===== src/rtl/program_loader.sv =====
// Byte-stream program loader: receives a length-prefixed frame and writes it word by word
// into program memory while holding the CPU in reset. Optional trailing checksum: LOADER_CHECKSUM_EN.
module program_loader #(
    parameter int unsigned MEM_BYTES = 32
) (
    input  logic                         clk,
    input  logic                         reset,
    input  logic                         start,
    input  logic                         byte_valid,
    input  logic [7:0]                   byte_data,
    output logic                         byte_ready,
    output logic [$clog2(MEM_BYTES)-1:0] mem_address,
    output logic                         mem_write_enable,
    output logic [31:0]                  mem_write_data,
    output logic                         cpu_hold,
    output logic                         done,
    output logic                         error
);

    localparam int unsigned MEM_WORDS = MEM_BYTES / 4;
    localparam int unsigned AW        = $clog2(MEM_BYTES);

    typedef enum logic [2:0] {
        StIdle,
        StLen,
        StData,
        StWrite,
        StDone,
        StError
`ifdef LOADER_CHECKSUM_EN
        ,
        StCheck
`endif
    } state_e;

    state_e          state_q, state_d;
    logic [7:0]      len_q;
    logic [AW-1:0]   word_idx_q;
    logic [1:0]      byte_idx_q;
    logic [31:0]     word_buf_q;
`ifdef LOADER_CHECKSUM_EN
    logic [7:0]      sum_q;
`endif

    logic fire;
    logic len_bad;
    logic last_word;

    assign fire      = byte_valid && byte_ready;
    assign len_bad   = (byte_data == 8'd0) || (32'(byte_data) > MEM_WORDS);
    assign last_word = (32'(word_idx_q) == (32'(len_q) - 32'd1));

    // All outputs decode from the state register or come straight from registers.
`ifdef LOADER_CHECKSUM_EN
    assign byte_ready = (state_q == StLen) || (state_q == StData) || (state_q == StCheck);
`else
    assign byte_ready = (state_q == StLen) || (state_q == StData);
`endif
    assign mem_write_enable = (state_q == StWrite);
    assign mem_address      = word_idx_q << 2;
    assign mem_write_data   = word_buf_q;
    assign cpu_hold         = (state_q != StDone);
    assign done             = (state_q == StDone);
    assign error            = (state_q == StError);

    always_comb begin
        state_d = state_q;
        case (state_q)
            StIdle: begin
                if (start) state_d = StLen;
            end
            StLen: begin
                if (fire) state_d = len_bad ? StError : StData;
            end
            StData: begin
                if (fire && (byte_idx_q == 2'd3)) state_d = StWrite;
            end
            StWrite: begin
                if (!last_word) begin
                    state_d = StData;
                end else begin
`ifdef LOADER_CHECKSUM_EN
                    state_d = StCheck;
`else
                    state_d = StDone;
`endif
                end
            end
`ifdef LOADER_CHECKSUM_EN
            StCheck: begin
                if (fire) state_d = (byte_data == sum_q) ? StDone : StError;
            end
`endif
            StDone, StError: begin
                if (start) state_d = StLen;
            end
            default: state_d = StIdle;
        endcase
    end

    always_ff @(posedge clk or posedge reset) begin
        if (reset) begin
            state_q <= StIdle;
        end else begin
            state_q <= state_d;
        end
    end

    always_ff @(posedge clk or posedge reset) begin
        if (reset) begin
            len_q      <= 8'd0;
            word_idx_q <= '0;
            byte_idx_q <= 2'd0;
            word_buf_q <= 32'd0;
`ifdef LOADER_CHECKSUM_EN
            sum_q      <= 8'd0;
`endif
        end else begin
            case (state_q)
                StIdle, StDone, StError: begin
                    // A new frame always restarts from address 0 with a clean buffer.
                    if (start) begin
                        word_idx_q <= '0;
                        byte_idx_q <= 2'd0;
                        word_buf_q <= 32'd0;
                    end
                end
                StLen: begin
                    if (fire) begin
                        len_q      <= byte_data;
                        word_idx_q <= '0;
                        byte_idx_q <= 2'd0;
`ifdef LOADER_CHECKSUM_EN
                        sum_q      <= byte_data;
`endif
                    end
                end
                StData: begin
                    if (fire) begin
                        word_buf_q[{byte_idx_q, 3'b000} +: 8] <= byte_data;
                        byte_idx_q <= byte_idx_q + 2'd1;
`ifdef LOADER_CHECKSUM_EN
                        sum_q      <= sum_q + byte_data;
`endif
                    end
                end
                StWrite: begin
                    if (!last_word) word_idx_q <= word_idx_q + AW'(1);
                end
                default: begin
                end
            endcase
        end
    end

endmodule


===== config.mk =====
export PLATFORM = asap7
export DESIGN_NAME = program_loader
export DESIGN_NICKNAME = d
export VERILOG_FILES = /design/src/rtl/program_loader.sv
export SDC_FILE = /design/constraint.sdc
export NUM_CORES = 1
export LEC_CHECK = 0
export ABC_AREA = 1
export BUFFER_PORTS_ARGS = -buffer_cell BUFx2_ASAP7_75t_R
export CORE_ASPECT_RATIO = 2
export CORE_MARGIN = 2.5
export CORE_UTILIZATION = 51
export CORNER = TC
export DETAILED_ROUTE_END_ITERATION = 8
export PLACE_DENSITY_LB_ADDON = 0.25
export SETUP_SLACK_MARGIN = 40.0
export SLEW_MARGIN = 20
export SYNTH_ARGS = -nofsm -noshare
export SYNTH_HDL_FRONTEND = slang
export SYNTH_SLANG_ARGS = --single-unit

===== constraint.sdc =====
# times in ps, capacitances in fF
create_clock -name clk -period 300 [get_ports clk]
set_input_delay 45 -clock clk [delete_from_list [all_inputs] [get_ports clk]]
set_output_delay 45 -clock clk [all_outputs]
set_load 2 [all_outputs]

=== After elaboration in Yosys (flattened, before gate mapping) ===
Cells that the tools add are included.

* Add/subtract/negate cells: 4
* Reductions and logical operators: 15
* Shift-type cells: 2
* Mux-type cells: 18
* Magnitude comparators: 1
* Equal/unequal tests: 13

{| class="wikitable"
|+ Operators with widths
! cell !! count
|-
| 32-bit 2-to-1 mux || 2
|-
| 32-bit one-hot mux with 2 select lines || 1
|-
| 32-bit bitwise mux || 1
|-
| 5-bit by 32-bit equality test with 1-bit output || 1
|-
| 8-bit by 7-bit variable shift with 32-bit output (first input constant) || 1
|-
| 8-bit by 7-bit variable part select with 32-bit output || 1
|-
| 3-bit 2-to-1 mux || 5
|-
| 5-bit 2-to-1 mux || 3
|-
| 5-bit one-hot mux with 3 select lines || 1
|-
| 3-bit one-hot mux with 4 select lines || 1
|-
| 8-bit by 1-bit subtractor with 9-bit output (second input constant) || 1
|-
| 8-bit by 4-bit greater-than comparator with 1-bit output (second input constant) || 1
|-
| 8-bit zero test || 1
|-
| 4-bit AND reduction || 2
|-
| 5-bit negator with 7-bit output || 1
|-
| 3-bit by 2-bit equality test with 1-bit output (second input constant) || 2
|-
| 3-bit equality test (second input constant) || 2
|-
| 2-bit 2-to-1 mux || 3
|-
| 2-bit != test (second input constant) || 3
|-
| 2-bit one-hot mux with 3 select lines || 1
|-
| 3-bit AND reduction || 2
|-
| 3-bit nonzero test || 2
|-
| 5-bit by 1-bit adder with 5-bit output (second input constant) || 1
|-
| 2-bit by 1-bit != test with 1-bit output (second input constant) || 2
|-
| other kinds (10) || 12
|}

* Bits in registers: 50
* Bits of input ports: 12
* Output and inout bits: 42
* Word-level logic and storage cells: 58

=== Logic depth before layout (Yosys ltp) ===
* Depth after elaboration: 6
* Depth in mapped cells: 11
* Depth with buffers taken out: 10

=== Worst setup path before layout ===
OpenSTA, ideal clock, no wires.

* Path kind: reg-to-reg
* From: register state_q[1]
* To: register word_buf_q[16] (netlist: mem_write_data[16])
* Cell stages (with the launch flop): 10
* Arrival time: 272.7 ps
* Clock period less this slack: 298.5 ps
* Path buffers: 1
* Path slack: 1.5 ps
* Library setup time: 25.8 ps
* Data required time: 274.2 ps
* Path through: DFFASRHQNx1 > INVx2 > AND3x2 > INVx2 > OA21x2 > NAND2x2 > INVx2 > OA21x2 > BUFx4f > OAI22x1

* Word-level cells in the longest chain between the ends: 5
* Elaborated cells between the ends (all ways): 13
* Classes of those cells: 6 x eq/ne; 1 x mux; 6 x reduce/logical

{| class="wikitable"
|+ RTL lines
! what !! RTL line !! text
|-
| from (decl) || 36 || <nowiki>state_e state_q, state_d;</nowiki>
|-
| from (signal assigned) || 103 || <nowiki>state_q <= StIdle;</nowiki>
|-
| from (signal assigned) || 105 || <nowiki>state_q <= state_d;</nowiki>
|-
| 3-bit by 1-bit equality test with 1-bit output / 3-bit by 2-bit equality test with 1-bit output (equally long branches) || 57, 119 ||
|-
| 1-bit logical OR || 57 || <nowiki>assign byte_ready = (state_q == StLen) || (state_q == StData);</nowiki>
|-
| 1-bit logical AND || 49 || <nowiki>assign fire = byte_valid && byte_ready;</nowiki>
|-
| 2-bit != test (no line) || n/a ||
|-
| 3-bit AND reduction (no line) || n/a ||
|-
| to (signal, indexed assignment) || 140 || <nowiki>word_buf_q[{byte_idx_q, 3'b000} +: 8] <= byte_data;</nowiki>
|-
| to (decl) || 40 || <nowiki>logic [31:0] word_buf_q;</nowiki>
|}

Several ways; a longest one is shown, not always the timed one.
A chain may end at the register's enable or synchronous reset.

=== Worst setup path in the final report ===
* From: register len_q[1]
* To: register word_idx_q[4]

* Word-level cells in the longest chain between the ends: 4

{| class="wikitable"
|+ RTL lines
! what !! RTL line !! text
|-
| from (decl) || 37 || <nowiki>logic [7:0] len_q;</nowiki>
|-
| from (signal assigned) || 130 || <nowiki>len_q <= byte_data;</nowiki>
|-
| 8-bit by 1-bit subtractor with 9-bit output || 51 || <nowiki>assign last_word = (32'(word_idx_q) == (32'(len_q) - 32'd1));</nowiki>
|-
| 5-bit by 32-bit equality test with 1-bit output || 51 ||
|-
| 2-bit != test (no line) || n/a ||
|-
| 4-bit AND reduction (no line) || n/a ||
|-
| to (signal assigned) || 148 || <nowiki>if (!last_word) word_idx_q <= word_idx_q + AW'(1);</nowiki>
|-
| to (decl) || 38 || <nowiki>logic [AW-1:0] word_idx_q;</nowiki>
|}

No other way between the ends.

==> out/qor.txt <==
critical path class: reg -> reg
number of distinct library cells after synthesis: 29
CP Launch Type: register
via count of the first global-routing pass: 2989
residual DRC count: 0
Ports: 54
number of buffers added by the clock tree synthesis step: 5
clock slew at reported path FFs: 28 ps
final critical-path share of the clock period: 97.79%
pin slew with the least headroom to its limit: 163.8 ps
minimum clock period after layout: 293.4 ps
vias after detailed routing: 3028
clock latency of the later-clocked register in the worst-skew pair: 59 ps
H-Tree Depth: 2
post-synthesis cell area: 41.28 µm²
horizontal die dimension: 11.36 µm
Via density: 5.812
TritonCTS sink count: 50
fraction of layout instances using a drive strength above 1: 34.73%
maximum number of pins on one net before global-route repair: 51
maximum cell stage delay along the critical path: 76 ps
floorplan row count: 46
Max Slew Vio Count: 0
FMAX: 3409 MHz
launching element of the worst setup path: len_q[1]$_DFFE_PP0P_
#FFs+latches synth: 50
library cell with the largest summed area after synthesis: DFFASRHQNx1_ASAP7_75t_R
peak ir drop on the vdd network: 5.259 mV
M2 routed wirelength after detailed routing: 244 µm
most numerous cell types in the synthesized netlist: 70 x INVx1_ASAP7_75t_R, 50 x DFFASRHQNx1_ASAP7_75t_R, 33 x OAI22x1_ASAP7_75t_R, 27 x NAND2x1_ASAP7_75t_R, 20 x NOR2x1_ASAP7_75t_R
worst hold-check path type: in -> reg
top-area cell type share of the netlist area: 45.92%
count of routing violations after the opening detailed-route iteration: 59
CP cell instances: NAND2x2, NOR2x2, OAI21x1, OAI21x1, NAND3x2, NOR2x2, BUFx3, NOR2x2, NAND2x1, OAI21x1
Fillers: 406
routability-driven placement congestion ratio: 0.5710
Post-synth top flop: DFFASRHQNx1_ASAP7_75t_R
average wire per standard cell: 1.831 µm
worst setup slack after placement: 1.495 ps
routed length on M4: 114 µm
Syn. warnings: 1
TritonCTS clock tree: built
core utilization of the finished layout: 69.21%
Routed Antenna Nets: 0
I/O Buffers: 51
overall die area: 201.3 µm²
CP Data Arrival Time: 333 ps
cells after synthesis: 298
dominant combinational cell family by area after synthesis: compound AO/OA/AOI/OAI gates
kind of end point of the critical path: register
number of buffers and inverters on the critical path: 1
final setup vio count: 0
share of the synthesized area in compound gates (AO/OA/AOI/OAI): 21.09%
global routing usage summed across all routing layers: 5.870%
setup_tns: 0 ps
relative max-transition margin: 48.82%
Leakage Power: 39.99 nW
Detailed Place HPWL: 739.9 µm
number of hold violations in the final report: 0
total power per unit cell area: 17100 nW/µm²
relative area change from synthesis to final layout: 31.58%
overflow left after global routing: 0
Slowest cell on crit path: DFFASRHQNx1_ASAP7_75t_R
XOR/XNOR share of the synthesized area: 1.625%
wire length of the first global-routing pass: 1507 µm
largest clock skew in the final design: 4.639 ps
first drt pass iteration count: 4
antenna cell count: 0
most area-consuming cells after synthesis: DFFASRHQNx1_ASAP7_75t_R 46%, OAI22x1_ASAP7_75t_R 12%, INVx1_ASAP7_75t_R 7.4%
family with the most delay on the worst path: simple AND/OR/NAND/NOR gates
register area share after synthesis: 45.92%
maximum root-to-sink buffer count: 2
outcome: complete, no violations
basic-gate share of the synthesized area counting and, or, nand and nor cells: 20.35%
core area: 78.47 µm²
Worst Setup Slack, final: 6.617 ps
starting density of the core: 52.60%
M3 layer wire length in the routed design: 546 µm
total design power: 0.9285 mW
count of hold-fix buffers inserted at cts: 0
setup repair after global routing missed its margin: yes
synthesized area per cell: 0.1385 µm²
highest routing layer actually used: M5
data required time of the worst path: 340 ps
Max-Cap Viols: 0
hold path startpoint: byte_data[7]
fraction of registers with async set/reset: 100.0%
Die H: 17.72 µm
Hold WS: 8.957 ps
clock root buffer master: BUFx4_ASAP7_75t_R
largest fanout on the critical path: 5
routed wire length: 954 µm
most repeated cell in the gate-level netlist after synthesis: INVx1_ASAP7_75t_R
layout net count: 440
area share of fa/ha/maj cells after synthesis: 0%
startpoint of the lowest-slack register-to-register path: len_q[1]$_DFFE_PP0P_
-- timing repair --
action | CTS | global route
setup buffers | 16 | 4
hold endpoints to repair | 0 | 0
resized for setup | 20 | 7
cloned | 1 | 0
setup endpoints to repair | 51 | 54
pin swaps | 18 | 12
-- registers in the layout, indices dropped and copies added (netlist names) --
name	flops
byte_idx_q	2
mem_write_data	32
len_q	8
state_q	3
word_idx_q	5
-- routing by layer --
layer  vias to the layer above  global-route usage [%]
M7                           -                       0
M6                           0                       0
M5                           0                   2.389
M4                          37                   3.116
M3                         189                   13.42
M2                        1662                   9.315
M1                        1140                       -
-- through the flow --
step           instances  instance area, µm²
2_1_floorplan        348               44.03
3_5_place_dp         492               50.49
3_3_place_gp         492               50.49
6_report             521               54.31
5_1_grt              521               54.31
4_1_cts              517               53.55
-- worst paths after layout --
path / endpoint / slack [ps] / depth (start not counted)
min in group asynchronous: len_q[3]$_DFFE_PP0P_ / 25 / 3
setup reg to reg: word_idx_q[4]$_DFFE_PP0P_ / 7 / 10
hold / removal: len_q[7]$_DFFE_PP0P_ / 9 / 2
max in group asynchronous: byte_idx_q[0]$_DFFE_PP0P_ / 230 / 3
hold reg to reg: mem_write_data[11]$_DFFE_PP0P_ / 57 / 1
setup / recovery: word_idx_q[4]$_DFFE_PP0P_ / 7 / 10
-- area by class of cell --
cell class              instances  area [µm²]  area share, %
clock buffers                   6      0.5832          1.074
well taps                      92       2.683          4.940
multi-input cells             160       18.85          34.71
flip-flops and latches         50       18.95          34.90
repair buffers                 86       7.436          13.69
inverters                      73       3.368          6.201
clock inverters                 2      0.1604         0.2953
tie cells                      52       2.274          4.188
-- cells in the final DEF (no fill, tap or decap), types with 7 or more instances in the layout --
cell type / Yosys / routed
DFFASRHQNx1_ASAP7_75t_R: 50 / 50
OA21x2_ASAP7_75t_R: 9 / 9
INVx2_ASAP7_75t_R: 3 / 7
BUFx3_ASAP7_75t_R: 0 / 32
NAND2x2_ASAP7_75t_R: 3 / 9
BUFx6f_ASAP7_75t_R: 1 / 7
OR3x2_ASAP7_75t_R: 0 / 8
BUFx2_ASAP7_75t_R: 10 / 47
OAI22x1_ASAP7_75t_R: 33 / 33
NAND2x1_ASAP7_75t_R: 27 / 22
OAI21x1_ASAP7_75t_R: 11 / 11
TIEHIx1_ASAP7_75t_R: 1 / 50
AND3x1_ASAP7_75t_R: 10 / 7
AO21x1_ASAP7_75t_R: 8 / 8
NOR2x1_ASAP7_75t_R: 20 / 17
INVx1_ASAP7_75t_R: 70 / 64
-- logic make-up after synthesis --
family | Yosys count
XOR/XNOR | 4
flip-flops | 50
other | 2
AO/OA/AOI/OAI | 69
AND/OR/NAND/NOR | 86
buffers and inverters | 87
-- where the power goes --
| part | switching (mW) | total, mW | leakage (nW) | internal, mW |
|---|---|---|---|---|
| Clock | 0.0638 | 0.100 | 0.844 | 0.0367 |
| Sequential | 0.0356 | 0.226 | 7.49 | 0.191 |
| Combinational | 0.360 | 0.602 | 31.7 | 0.242 |
-- worst register-to-register path, delay by kind of cell, from the launching register on --
kind            cells  stage delay (ps)
compound gates      3               51
buf+inv             1               22
flops               1               76
simple gates        6              127
(Power assumes the default switching activity.)
